**src/rtl/cpu_defs.sv**
```systemverilog
// rtl/cpu_defs.sv - shared writeback-source codes and hazard controller FSM encoding
package cpu_defs;

  localparam logic [3:0] WB_ALU = 4'b0001;
  localparam logic [3:0] WB_LO  = 4'b0010;
  localparam logic [3:0] WB_HI  = 4'b0100;
  localparam logic [3:0] WB_CP0 = 4'b1000;

  typedef enum logic [1:0] {
    ST_IDLE  = 2'b00,
    ST_DIV   = 2'b01,
    ST_MWAIT = 2'b10
  } state_t;

endpackage

```
**src/rtl/hazard_detect.sv**
```systemverilog
// rtl/hazard_detect.sv - combinational ID-stage hazards the forwarding network cannot cover
module hazard_detect
  import cpu_defs::*;
(
  input  logic [1:0] bj_id,
  input  logic [1:0] use_id,
  input  logic [4:0] r1_id,
  input  logic [4:0] r2_id,
  input  logic [4:0] rw_ex,
  input  logic [4:0] rw_mem,
  input  logic [3:0] reg_we_direct_ex,
  input  logic       mem_read_ex,
  input  logic       mem_read_mem,
  output logic       h_bj_ex,
  output logic       h_bj_mem,
  output logic       h_lu
);

  logic rs_ex, rt_ex, rs_mem, rt_mem;

  // $0 is never a real producer, so a zero destination never matches
  assign rs_ex  = (rw_ex != 5'd0) && (r1_id == rw_ex);
  assign rt_ex  = (rw_ex != 5'd0) && (r2_id == rw_ex);
  assign rs_mem = (rw_mem != 5'd0) && (r1_id == rw_mem);
  assign rt_mem = (rw_mem != 5'd0) && (r2_id == rw_mem);

  assign h_bj_ex  = ((bj_id[0] && rs_ex) || (bj_id[1] && rt_ex)) && (reg_we_direct_ex == WB_ALU);
  assign h_bj_mem = ((bj_id[0] && rs_mem) || (bj_id[1] && rt_mem)) && mem_read_mem;
  assign h_lu     = ((use_id[0] && rs_ex) || (use_id[1] && rt_ex)) && mem_read_ex;

endmodule

```
**src/rtl/pipe_hazard_ctrl.sv**
```systemverilog
// rtl/pipe_hazard_ctrl.sv - pipeline stall/flush scheduler with divide and SRAM-wait sequencing
module pipe_hazard_ctrl
  import cpu_defs::*;
#(
  parameter int DIV_CYCLES = 33,
  parameter int CNT_W      = 32
) (
  input  logic             clk,
  input  logic             resetn,
  input  logic [1:0]       bj_id,
  input  logic [1:0]       use_id,
  input  logic [4:0]       r1_id,
  input  logic [4:0]       r2_id,
  input  logic [4:0]       rw_ex,
  input  logic [4:0]       rw_mem,
  input  logic [3:0]       reg_we_direct_ex,
  input  logic             mem_read_ex,
  input  logic             mem_read_mem,
  input  logic             div_start_ex,
  input  logic             data_wait,
  input  logic             exc_flush,
  output logic             stall_pc,
  output logic             stall_if_id,
  output logic             stall_id_ex,
  output logic             bubble_ex,
  output logic             stall_ex_mem,
  output logic             bubble_mem,
  output logic             flush_all,
  output logic             div_busy,
  output logic [CNT_W-1:0] stall_cnt
);

  logic   h_bj_ex, h_bj_mem, h_lu, id_haz;
  state_t state, state_n, saved, saved_n, eff_state;
  logic [5:0] cnt, cnt_n;
  logic   div_act;

  hazard_detect u_hazard_detect (
    .bj_id            (bj_id),
    .use_id           (use_id),
    .r1_id            (r1_id),
    .r2_id            (r2_id),
    .rw_ex            (rw_ex),
    .rw_mem           (rw_mem),
    .reg_we_direct_ex (reg_we_direct_ex),
    .mem_read_ex      (mem_read_ex),
    .mem_read_mem     (mem_read_mem),
    .h_bj_ex          (h_bj_ex),
    .h_bj_mem         (h_bj_mem),
    .h_lu             (h_lu)
  );

  assign id_haz = h_bj_ex || h_bj_mem || h_lu;

  // MWAIT behaves as the state it interrupted once data_wait drops
  assign eff_state = (state == ST_MWAIT) ? saved : state;
  assign div_act   = (eff_state == ST_DIV) || ((eff_state == ST_IDLE) && div_start_ex);

  always_ff @(posedge clk) begin
    if (!resetn) begin
      state     <= ST_IDLE;
      saved     <= ST_IDLE;
      cnt       <= 6'd0;
      stall_cnt <= '0;
    end else begin
      state <= state_n;
      saved <= saved_n;
      cnt   <= cnt_n;
      if (stall_pc && (stall_cnt != '1))
        stall_cnt <= stall_cnt + CNT_W'(1);
    end
  end

  always_comb begin
    state_n = state;
    saved_n = saved;
    cnt_n   = cnt;
    if (exc_flush) begin
      state_n = ST_IDLE;
      saved_n = ST_IDLE;
      cnt_n   = 6'd0;
    end else if (data_wait) begin
      state_n = ST_MWAIT;
      saved_n = eff_state;
    end else begin
      case (eff_state)
        ST_DIV: begin
          // the issuing IDLE cycle already stalled once, so DIV lasts DIV_CYCLES-1
          cnt_n   = cnt - 6'd1;
          state_n = (cnt == 6'd1) ? ST_IDLE : ST_DIV;
        end
        default: begin
          if (div_start_ex) begin
            state_n = ST_DIV;
            cnt_n   = 6'(DIV_CYCLES - 1);
          end else begin
            state_n = ST_IDLE;
          end
        end
      endcase
    end
  end

  always_comb begin
    stall_pc     = 1'b0;
    stall_if_id  = 1'b0;
    stall_id_ex  = 1'b0;
    bubble_ex    = 1'b0;
    stall_ex_mem = 1'b0;
    bubble_mem   = 1'b0;
    flush_all    = 1'b0;
    div_busy     = 1'b0;
    if (!resetn || exc_flush) begin
      flush_all = 1'b1;
    end else begin
      div_busy = (eff_state == ST_DIV) || ((eff_state == ST_IDLE) && div_start_ex && !data_wait);
      if (data_wait) begin
        stall_pc     = 1'b1;
        stall_if_id  = 1'b1;
        stall_id_ex  = 1'b1;
        stall_ex_mem = 1'b1;
      end else if (div_act) begin
        stall_pc    = 1'b1;
        stall_if_id = 1'b1;
        stall_id_ex = 1'b1;
        bubble_mem  = 1'b1;
      end else if (id_haz) begin
        stall_pc    = 1'b1;
        stall_if_id = 1'b1;
        bubble_ex   = 1'b1;
      end
    end
  end

endmodule

```
**config.mk**
```make
export PLATFORM = ihp-sg13g2
export DESIGN_NAME = pipe_hazard_ctrl
export DESIGN_NICKNAME = d
export VERILOG_FILES = /design/src/rtl/cpu_defs.sv /design/src/rtl/hazard_detect.sv /design/src/rtl/pipe_hazard_ctrl.sv
export SDC_FILE = /design/constraint.sdc
export NUM_CORES = 1
export LEC_CHECK = 0
export ABC_CLOCK_PERIOD_IN_PS = 1350
export BUFFER_PORTS_ARGS = -buffer_cell sg13g2_buf_4
export CAP_MARGIN = 40
export CELL_PAD_IN_SITES_DETAIL_PLACEMENT = 1
export CELL_PAD_IN_SITES_GLOBAL_PLACEMENT = 1
export CORE_UTILIZATION = 39
export DETAILED_ROUTE_END_ITERATION = 10
export MAX_ROUTING_LAYER = Metal4
export PLACE_DENSITY_LB_ADDON = 0.1
export SLEW_MARGIN = 20
export SYNTH_ARGS = -nofsm -noshare
export SYNTH_HDL_FRONTEND = slang
export SYNTH_SLANG_ARGS = --single-unit
```
**constraint.sdc**
```tcl
create_clock -name clk -period 1.35 [get_ports clk]
set_input_delay 0.2025 -clock clk [delete_from_list [all_inputs] [get_ports clk]]
set_output_delay 0.2025 -clock clk [all_outputs]
set_load 0.01 [all_outputs]
```
==> summary.md, run 1 <==
| Metric | Value |
|---|---|
| Outcome | `finished with violations` |
| Failing checks | `negative setup slack` |
| CP peak stage delay | `0.22 ns` |
| Placed Area | `approximately 7000 sq um` |
| GP Congestion | `0.609` |
| Post-Layout Cell Count | `approximately 560` |
| Worst path slowest cell | `and4_2` |
| Layout Nets | `~600` |
| Post-DR vias/cell | `between 5 and 6` |
| Final min period | `approximately 1.5 ns` |
| Req. time, crit path | `around 1.5 ns` |
| Remaining DRCs | `0` |
| Core area | `approximately 13000 sq um` |
| Post-synthesis cell count | `about 340` |
| Die Area | `approximately 23000 sq um` |
| Metal3 GRT Util | `11.4%` |
| Pwr dens | `329 nW/um^2` |
| Clock sinks | `between 40 and 50` |
| Final Util | `62.0%` |
| Worst-path maximum fanout | `3` |
| Drt pass-1 iters | `4` |
| Placed Cells | `about 520` |
| Final ANT Viol Nets | `0` |
| ANT cells | `0` |
| Crit end category | `register` |
| Wl on Metal2 | `around 8400 um` |
| Commonest register cell after synthesis | `dfrbpq_1` |
| I/O pin count | `between 70 and 80` |
| Number of max-cap violations | `0` |
| Area grow syn2layout | `55.5%` |
| Metal4 WL post-DR | `about 150 um` |
| Synth Register Bits | `between 40 and 50` |
| Most frequent cells in the layout | `buf_4 (77), buf_1 (75), nor2_1 (47)` |
| RSZ-0062 raised after global routing | `true` |
| Final WL | `13700 um` |
| Final setup violation count | `24` |
| Top cells by area, synth | `dfrbpq_1 (40%), mux2_1 (9.8%), nor2_1 (7.4%)` |
| Metal4 Usage GRT | `0.123%` |
| Startpoint Class | `register` |
| Antenna violations before repair | `0` |
| Final worst setup slack | `-0.120 ns` |
| WS Path Type | `register to register` |
| Crit path DAT | `between 1.5 and 2 ns` |
| Starting Density | `roughly two fifths` |
| Critical path cell sequence | `and4_2, buf_1, nand4_1, buf_4, or2_1, or2_1, or2_1, nor3_2, mux2_1` |
| GRT overflow | `0` |
| Global-route wire length before repair | `~21000 um` |
| Worst Hold Class | `input port to register` |
| Post-synth top area cell | `dfrbpq_1` |
| # hold bufs at CTS | `0` |
| Post-synthesis cell type count | `34` |
| Leak | `a little over 300 nW` |
| CTS tree | `done` |
| Avg Inst Size Synth | `roughly 15 sq um` |
| Vias in the first global route | `around 3100` |
| Root buffer cell | `buf_4` |
| Most common cell on crit path | `or2_1` |
| Htree depth | `3` |
| Metal2 GRT Util | `a little under a quarter` |
| Post-route setup TNS | `-0.790 ns` |
| Max-fanout violation count | `0` |
| CTS max path bufs | `2` |
| Total track usage | `11.6%` |
| Drt first-iter violations | `between 100 and 150` |
| Routed via count | `slightly below 3000` |
| Final Hold Fails | `0` |
| HPWL Detailed | `10500 um` |
| Part of the cycle the worst path needs | `109%` |
| Skew-Pair Late Insertion Delay | `between 0.2 and 0.25 ns` |
| Top cell type's share of synthesized area | `between 30% and 40%` |
| Metal3 wire length | `~5200 um` |
| Slew @ Worst Pin | `between 0.2 and 0.25 ns` |
| Synth Cell Area | `5190 sq um` |
| Seq/Total Area, Yosys | `between 30% and 40%` |
| Commonest non-fill, non-tap cell in the layout | `buf_4` |
| R2R setup slack | `-0.12 ns` |
| Die Ht | `roughly 150 um` |
| Clock-pin slew on the worst setup and hold paths | `0.05 ns` |
| Num rows | `30` |
| Synth warn | `1` |
| Skew final | `roughly 0.0073 ns` |
| Share of layout cells above drive strength 1 | `32.2%` |
| VDD IR max | `around 0.0056 V` |
| Total CTS buffers | `9` |
| GRT busiest layer | `Metal2` |
| I/O Buffers | `74` |
| WL/cell | `24.6 um` |
| Post-route cell area | `between 8000 and 9000 sq um` |
| Max frequency | `slightly below 700 MHz` |
| Pins Over Slew Limit | `0` |
| Chip Width | `between 150 and 200 um` |
| Tap cells | `0` |
| Largest net degree at the start of global routing | `9` |
| Slew HR | `about nine tenths` |
-- cell usage after synthesis, types with 2 or more instances --
cell,number
buf_2,3
o21ai_1,5
or2_1,6
xnor2_1,11
nor2_1,53
nand2_1,11
and3_1,8
nor3_2,2
a221oi_1,3
mux2_1,28
or3_1,3
a21o_1,4
a21oi_1,5
nand3_1,11
xor2_1,13
nor4_1,20
nor3_1,21
nor2b_1,5
nand4_1,9
and2_1,29
buf_1,7
a22oi_1,4
dfrbpq_1,42
nand2b_1,2
and4_1,3
inv_1,20
dlygate4sd2_1,2
nand3b_1,2
buf_4,5
-- final timing paths --
kind | start | to | cells past startpoint
worst max-delay path | stall_cnt[6]$_SDFFE_PN0P_ | stall_cnt[23]$_SDFFE_PN0P_ | 9
worst min-delay path | data_wait | state[1]$_SDFF_PP0_ | 2
worst max register to register | stall_cnt[6]$_SDFFE_PN0P_ | stall_cnt[23]$_SDFFE_PN0P_ | 9
worst min register to register | saved[1]$_SDFFE_PP0P_ | saved[1]$_SDFFE_PP0P_ | 2
-- cell families (layout without fill, tap and decap cells) --
logic type | Yosys count | count (layout) | synth area share, %
AOI/OAI and AO/OA | 21 | 21 | 4.40
xor gates and xnor gates | 24 | 24 | 6.72
buffers and inverters | 37 | 210 | 5.56
DFF | 42 | 42 | 39.7
muxes | 28 | 28 | 9.79
other | 1 | 42 | 0.140
and+or+nand+nor | 189 | 189 | 33.7
-- metrics by stage --
stage	setup WS (ns)	total power [mW]	hold WS, ns
after floorplan	-0.0493	1.86	0.271
after global placement	-0.236	1.99	0.296
after detailed placement	-0.314	2.00	0.297
after CTS	-0.0749	2.63	0.144
after global routing	-0.235	2.75	0.143
final	-0.120	2.66	0.159
-- report_power, final --
part	switching (mW)	internal [mW]
combinational	0.179	0.201
sequential	0.00502	1.69
clock	0.320	0.259
total	0.503	2.15
-- registers in the layout, summed over array words and instances, names as in the netlist --
| name | cells |
|---|---|
| saved | 2 |
| state | 2 |
| cnt | 6 |
| stall_cnt | 32 |
-- worst max-delay path, delay by kind of cell, from the launching register on --
kind	cells	cell delay (ns)
buffers and inverters	2	0.19
flip-flops	1	0.19
multiplexers	1	0.18
AND/OR/NAND/NOR	6	0.80
-- repair_timing --
| item | 4_1_cts | 5_1_grt |
|---|---|---|
| setup endpoints to repair | 36 | 40 |
| setup buffers | 13 | 14 |
| pin swaps | 26 | 28 |
| resized for setup | 60 | 38 |
| hold endpoints to repair | 0 | 0 |
-- area by class of cell --
cell class,instances,area [sq um]
Multi-Input combinational cell,262,3220
Sequential cell,42,2070
Clock buffer,9,131
Tie cell,42,305
Inverter,20,112
Fill cell,879,4940
Timing Repair Buffer,175,2200
Clock inverter,6,32.7
-- layer usage --
layer / up-vias / part of all wire, %
Metal3: 22 / 38
Metal5: - / 0
Metal1: 1597 / -
Metal2: 1307 / 61
Metal4: 0 / 1.1
Note: power is estimated with default switching activity, not from simulation.
==> run 2, diff against run 1 <==
--- a/config.mk
+++ b/config.mk
@@ -10,6 +10,7 @@
 export CAP_MARGIN = 40
 export CELL_PAD_IN_SITES_DETAIL_PLACEMENT = 1
 export CELL_PAD_IN_SITES_GLOBAL_PLACEMENT = 1
+export CORE_ASPECT_RATIO = 1.4
 export CORE_UTILIZATION = 39
 export DETAILED_ROUTE_END_ITERATION = 10
 export MAX_ROUTING_LAYER = Metal4
==> run 2 against run 1 <==
Net effect:
- the run still ends with negative setup slack unresolved
- utilization decreased by 1.1 points
- sequential power about the same
- combinational power decreased by 11%
- highest routed layer unchanged
- critical endpoint is now stall_pc
- total power decreased by 1.4%
==> summary.md, run 2 (synthesis gave the netlist of run 1 again) <==
| Metric | Value |
|---|---|
| Outcome | `finished with violations` |
| Failing checks | `negative setup slack` |
| Area grow syn2layout | `50.7%` |
| Leak | `slightly above 300 nW` |
| Slew @ Worst Pin | `0.239 ns` |
| I/O Buffers | `74` |
| CTS max path bufs | `2` |
| CTS tree | `done` |
| Largest net degree at the start of global routing | `9` |
| # hold bufs at CTS | `0` |
| Clock-pin slew on the worst setup and hold paths | `approximately 0.050 ns` |
| Req. time, crit path | `around 1.2 ns` |
| Final worst setup slack | `-0.0348 ns` |
| Drt pass-1 iters | `4` |
| Slew HR | `~90%` |
| Antenna violations before repair | `0` |
| Die Area | `approximately 23000 sq um` |
| WS Path Type | `register to output pin` |
| Worst Reg2Reg Path Length in Cells | `8` |
| Place WS | `-0.275 ns` |
| Drt first-iter violations | `around 110` |
| Tap cells | `0` |
| Chip Width | `about 130 um` |
| RSZ-0062 raised after global routing | `true` |
| Top reg by flops | `stall_cnt` |
| Worst-path maximum fanout | `3` |
| Htree depth | `3` |
| VDD IR max | `about 0.0043 V` |
| Number of max-cap violations | `0` |
| Post-DR vias/cell | `5.41` |
| WL/cell | `24.4 um` |
| Max-fanout violation count | `0` |
| Pins Over Slew Limit | `0` |
| Part of the power in the clock network | `22.2%` |
| Vias in the first global route | `~3100` |
| R2r startpoint | `stall_cnt[15]$_SDFFE_PN0P_` |
| Post-Layout Cell Count | `547` |
| Placed Cells | `a little over 500` |
| Share of layout cells above drive strength 1 | `between 20 and 30%` |
| Routed via count | `just under 3000` |
| Starting Density | `40.4%` |
| HPWL Detailed | `10500 um` |
| Commonest non-fill, non-tap cell in the layout | `buf_4` |
| Num rows | `35` |
| Global-route wire length before repair | `around 21000 um` |
| Psw | `~0.5 mW` |
| Combinational power share | `about an eighth` |
| Remaining DRCs | `0` |
| Root buffer cell | `buf_4` |
| Final WL | `between 10000 and 15000 um` |
| Pwr dens | `between 300 and 400 nW/um^2` |
| Critical path origin | `state[0]$_SDFF_PP0_` |
| HP Start | `data_wait` |
| ANT cells | `0` |
| Clock sinks | `42` |
| Most frequent cells in the layout | `buf_4 (77), buf_1 (75), nor2_1 (49)` |
| Worst Hold Class | `input port to register` |
| Max frequency | `722 MHz` |
| Largest registers | `stall_cnt (32), cnt (6)` |
| Skew final | `between 0.007 and 0.008 ns` |
| Total track usage | `a little under an eighth` |
| Final ANT Viol Nets | `0` |
| R2R setup slack | `-0.01 ns` |
| Final setup violation count | `6` |
| Max reg flops | `32` |
| Final min period | `between 1 and 1.5 ns` |
| Die Ht | `171 um` |
| Core area | `12800 sq um` |
| Sequential power share | `between 60 and 70%` |
| Part of the cycle the worst path needs | `103%` |
| Sw Share | `around a fifth` |
| Skew-Pair Late Insertion Delay | `0.23 ns` |
| Total internal power | `2.13 mW` |
| Critical Path End | `stall_pc` |
| I/O pin count | `75` |
| Crit end category | `output pin` |
| R2r endpoint | `stall_cnt[28]$_SDFFE_PN0P_` |
| Final Hold Fails | `0` |
| GP Congestion | `around 0.59` |
| Final Util | `60.9%` |
| GRT overflow | `0` |
| Layout Nets | `about 580` |
| Crit path DAT | `1.18 ns` |
| Total CTS buffers | `9` |
| Startpoint Class | `register` |
==> run 2: critical path, cell delays in order (launching register included) <==
cell and delay (ns):
dfrbpq_1 0.21, or2_1 0.14, a22oi_1 0.17, nor2_2 0.07, and3_2 0.11, buf_2 0.08
nor2_2 0.09, buf_8 0.10
==> run 2: power groups by stage <==
stage	registers (mW)	logic [mW]	clock network [mW]
global route	1.69	0.373	0.656
global placement	1.72	0.270	0
floorplan	1.72	0.143	0
CTS	1.69	0.314	0.606
detailed placement	1.72	0.279	0
finish	1.70	0.340	0.582
==> run 2: worst min-delay path by stage <==
stage | end | slack, ns | cells after the start
6_report | state[1]$_SDFF_PP0_ | 0.15 | 2
5_1_grt | state[1]$_SDFF_PP0_ | 0.14 | 2
4_1_cts | state[1]$_SDFF_PP0_ | 0.14 | 2
3_5_place_dp | saved[1]$_SDFFE_PP0P_ | 0.30 | 2
3_3_place_gp | saved[1]$_SDFFE_PP0P_ | 0.30 | 2
2_1_floorplan | saved[1]$_SDFFE_PP0P_ | 0.27 | 2
==> run 2: repair_timing <==
action,CTS,global route
gates cloned,0,0
setup endpoints to repair,33,40
pin swaps,21,23
resized for setup,37,30
setup buffers,2,13
==> run 2: per-stage QoR <==
step                      hold slack, ns  power, mW  setup TNS [ns]  cell area, sq um
after floorplan                    0.271       1.86         -0.0883              5550
after global placement             0.300       1.99           -5.83              7030
after detailed placement           0.302       2.00           -7.52              7030
after CTS                          0.138       2.61          -0.109              7510
after global routing               0.139       2.72           -2.63              7820
final                              0.153       2.62         -0.0906              7820
==> run 2: routing by layer <==
metal / global-route usage (%) / wire length [um]
Metal2: 24.5 / 8460
Metal3: 10.1 / 4680
Metal4: 0 / 222
Metal5: - / 0
==> run 2: area by class of cell <==
class                   instances  area, sq um
clock buffers                  10          138
clock inverters                 6         32.7
fillers                       885         5010
inverters                      20          112
multi-input cells             262         3180
flip-flops and latches         42         2070
tie cells                      42          305
repair buffers                165         1990
==> run 3, diff against run 2 <==
--- a/config.mk
+++ b/config.mk
@@ -5,13 +5,15 @@
 export SDC_FILE = /design/constraint.sdc
 export NUM_CORES = 1
 export LEC_CHECK = 0
+export ABC_AREA = 1
 export ABC_CLOCK_PERIOD_IN_PS = 1350
 export BUFFER_PORTS_ARGS = -buffer_cell sg13g2_buf_4
 export CAP_MARGIN = 40
 export CELL_PAD_IN_SITES_DETAIL_PLACEMENT = 1
 export CELL_PAD_IN_SITES_GLOBAL_PLACEMENT = 1
 export CORE_ASPECT_RATIO = 1.4
-export CORE_UTILIZATION = 39
+export CORE_UTILIZATION = 38
+export CTS_BUF_LIST = sg13g2_buf_4 sg13g2_buf_8
 export DETAILED_ROUTE_END_ITERATION = 10
 export MAX_ROUTING_LAYER = Metal4
 export PLACE_DENSITY_LB_ADDON = 0.1
==> run 3 against run 2 <==
Net effect:
- the run still ends with negative setup slack unresolved
- fmax decreased by 34%
- count of clock-buffer cells in the layout down 1
- register-to-register slack worse by 0.73 ns
- combinational power up 3%
- design area rose by 0.21%
- flip-flop and latch count did not move
- hold slack got worse by 0.0070 ns
- via count is 8.5% higher
- synthesized cell count rose by 8.8%
- largest cell class unchanged
==> summary.md, run 3 <==
| Metric | Value |
|---|---|
| Top reg by flops | `stall_cnt` |
| RSZ-0062 raised after global routing | `true` |
| HPWL Detailed | `about 10000 um` |
| Final worst setup slack | `-0.737 ns` |
| Worst path slowest cell | `dfrbpq_2` |
| GRT overflow | `0` |
| Starting Density | `about two fifths` |
| Num rows | `35` |
| Slew @ Worst Pin | `around 0.3 ns` |
| Worst-path maximum fanout | `5` |
| Avg Inst Size Synth | `~13 sq um` |
| Global-route wire length before repair | `between 20000 and 25000 um` |
| Tap cells | `0` |
| Startpoint Class | `register` |
| Skew final | `just over 0.01 ns` |
| Skew-Pair Late Insertion Delay | `between 0.2 and 0.25 ns` |
| Slew HR | `roughly nine tenths` |
| Share of layout cells above drive strength 1 | `about a quarter` |
| R2r startpoint | `stall_cnt[1]$_SDFFE_PN0P_` |
| Number of max-cap violations | `0` |
| Final setup violation count | `35` |
| Crit path DAT | `2.20 ns` |
| CTS tree | `done` |
| Post-DR vias/cell | `between 5 and 6` |
| WL/cell | `around 23 um` |
| GP Congestion | `approximately 0.66` |
| Post-synthesis cell type count | `26` |
| Layout Nets | `663` |
| Total CTS buffers | `9` |
| Critical path cell sequence | `nand2_2, nor3_2, nand4_1, buf_2, nor3_2, nand4_1, nor3_2, nand4_1, nor3_2, nand4_1, buf_2, buf_2, nand3_1, nand2_1, nor2b_1` |
| Final Hold Fails | `0` |
| Htree depth | `3` |
| Largest net degree at the start of global routing | `9` |
| Final ANT Viol Nets | `0` |
| Commonest non-fill, non-tap cell in the layout | `buf_1` |
| Leak | `approximately 280 nW` |
| Pwr dens | `338 nW/um^2` |
| WS Path Type | `register to register` |
| Max reg flops | `32` |
| # hold bufs at CTS | `0` |
| Seq/Total Area, Yosys | `41.5%` |
| Post-synth top area cell | `dfrbpq_1` |
| Worst hold slack | `roughly 0.15 ns` |
| VDD IR max | `roughly 0.0035 V` |
| Part of the cycle the worst path needs | `155%` |
| Power consumption | `around 2.6 mW` |
| CP peak stage delay | `roughly 0.19 ns` |
| Synth warn | `1` |
| Largest registers | `stall_cnt (32), cnt (6)` |
| Req. time, crit path | `approximately 1.5 ns` |
| Commonest register cell after synthesis | `dfrbpq_1` |
| Vias in the first global route | `between 3000 and 4000` |
| Synth cell count leaders | `nand2_1 (71), inv_1 (52), dfrbpq_1 (42)` |
| Most frequent cells in the layout | `buf_1 (124), buf_4 (80), inv_1 (56), nand2_1 (56), tiehi (42)` |
| Clock-pin slew on the worst setup and hold paths | `roughly 0.05 ns` |
| Top cells by area, synth | `dfrbpq_1 (42%), nand2_1 (10%), inv_1 (5.7%)` |
| Worst Reg2Reg Path Length in Cells | `15` |
| Max frequency | `479 MHz` |
| I/O pin count | `75` |
| Post-synthesis cell count | `372` |
| Worst Hold Class | `input port to register` |
| Die Area | `about 22000 sq um` |
| Top cell type's share of synthesized area | `between 40% and 50%` |
| HP Start | `resetn` |
| Synth Register Bits | `42` |
| Chip Width | `131 um` |
| Metal4 WL post-DR | `~350 um` |
| Total track usage | `about an eighth` |
| Most frequent cell after synthesis | `nand2_1` |
| Antenna violations before repair | `0` |
| DR top layer | `Metal4` |
| I/O Buffers | `between 70 and 80` |
| Routed via count | `3211` |
| Fillcell total | `between 900 and 1000` |
| Hold path depth | `3` |
| Pins Over Slew Limit | `0` |
| Final WL | `between 10000 and 15000 um` |
| ANT cells | `0` |
| Wl on Metal2 | `roughly 8600 um` |
| Crit end category | `register` |
| Metal3 wire length | `roughly 5300 um` |
| Remaining DRCs | `0` |
| Drt first-iter violations | `110` |
| Die Ht | `around 170 um` |
| Final min period | `2.09 ns` |
| Outcome | `finished with violations` |
| Post-route setup TNS | `-22.39 ns` |
| Drt pass-1 iters | `4` |
| Failing checks | `negative setup slack` |
| Root buffer cell | `buf_4` |
| Critical path origin | `stall_cnt[1]$_SDFFE_PN0P_` |
| CTS max path bufs | `2` |
| Area grow syn2layout | `58.2%` |
| Clock sinks | `42` |
| Max-fanout violation count | `0` |
| Core area | `12700 sq um` |
| Synth Cell Area | `roughly 5000 sq um` |
run 3: area by class of cell:
type | instances | area (sq um) | area share, %
Clock buffer | 9 | 131 | 1.67
Clock inverter | 7 | 38.1 | 0.486
Inverter | 52 | 288 | 3.68
Multi-Input combinational cell | 266 | 2670 | 34.0
Sequential cell | 42 | 2060 | 26.3
Tie cell | 42 | 305 | 3.89
Timing Repair Buffer | 215 | 2340 | 29.9
run 3: critical path, delay by kind of cell, from the launching register on:
kind                   cells  cell delay, ns
buffers and inverters      3            0.39
and+or+nand+nor           12            1.39
DFF                        1            0.19
run 3: power breakdown:
part	switching (mW)	internal, mW	total, mW
Clock	0.324	0.261	0.585
Combinational	0.171	0.178	0.350
Sequential	0.00890	1.70	1.71
run 3: timing repair:
item | CTS | global route
setup endpoints to repair | 36 | 42
setup buffers | 42 | 9
gates resized for setup | 31 | 25
pin swaps | 14 | 20
run 3: cells by family (layout without fill, tap and decap cells):
kind of cell | Yosys count | in the layout | synth area share, %
AND/OR/NAND/NOR | 195 | 195 | 33.5
flip-flops | 42 | 42 | 41.5
XOR/XNOR | 25 | 25 | 7.33
other | 1 | 42 | 0.147
AO/OA/AOI/OAI | 46 | 46 | 9.38
buffers and inverters | 63 | 283 | 8.13
run 3: path summary, 6_finish.rpt:
path	endpoint	slack, ns
hold / removal	stall_cnt[28]$_SDFFE_PN0P_	0.15
hold reg to reg	cnt[1]$_SDFFE_PP0P_	0.32
setup / recovery	stall_cnt[19]$_SDFFE_PN0P_	-0.74
setup reg to reg	stall_cnt[19]$_SDFFE_PN0P_	-0.74
run 3: stage by stage:
stage	util [%]	setup WS [ns]	instances	area, sq um
floorplan	-	-0.531	413	5270
global placement	55.1	-0.435	573	7000
detailed placement	55.1	-0.618	573	7000
CTS	60.6	-0.622	629	7700
global route	61.7	-0.928	633	7830
finish	61.7	-0.737	633	7830
run 3: layer usage:
metal | GRT usage [%] | up-vias
Metal4 | 0.471 | 0
Metal5 | - | -
Metal3 | 12.1 | 53
Metal1 | - | 1701
Metal2 | 25.6 | 1457
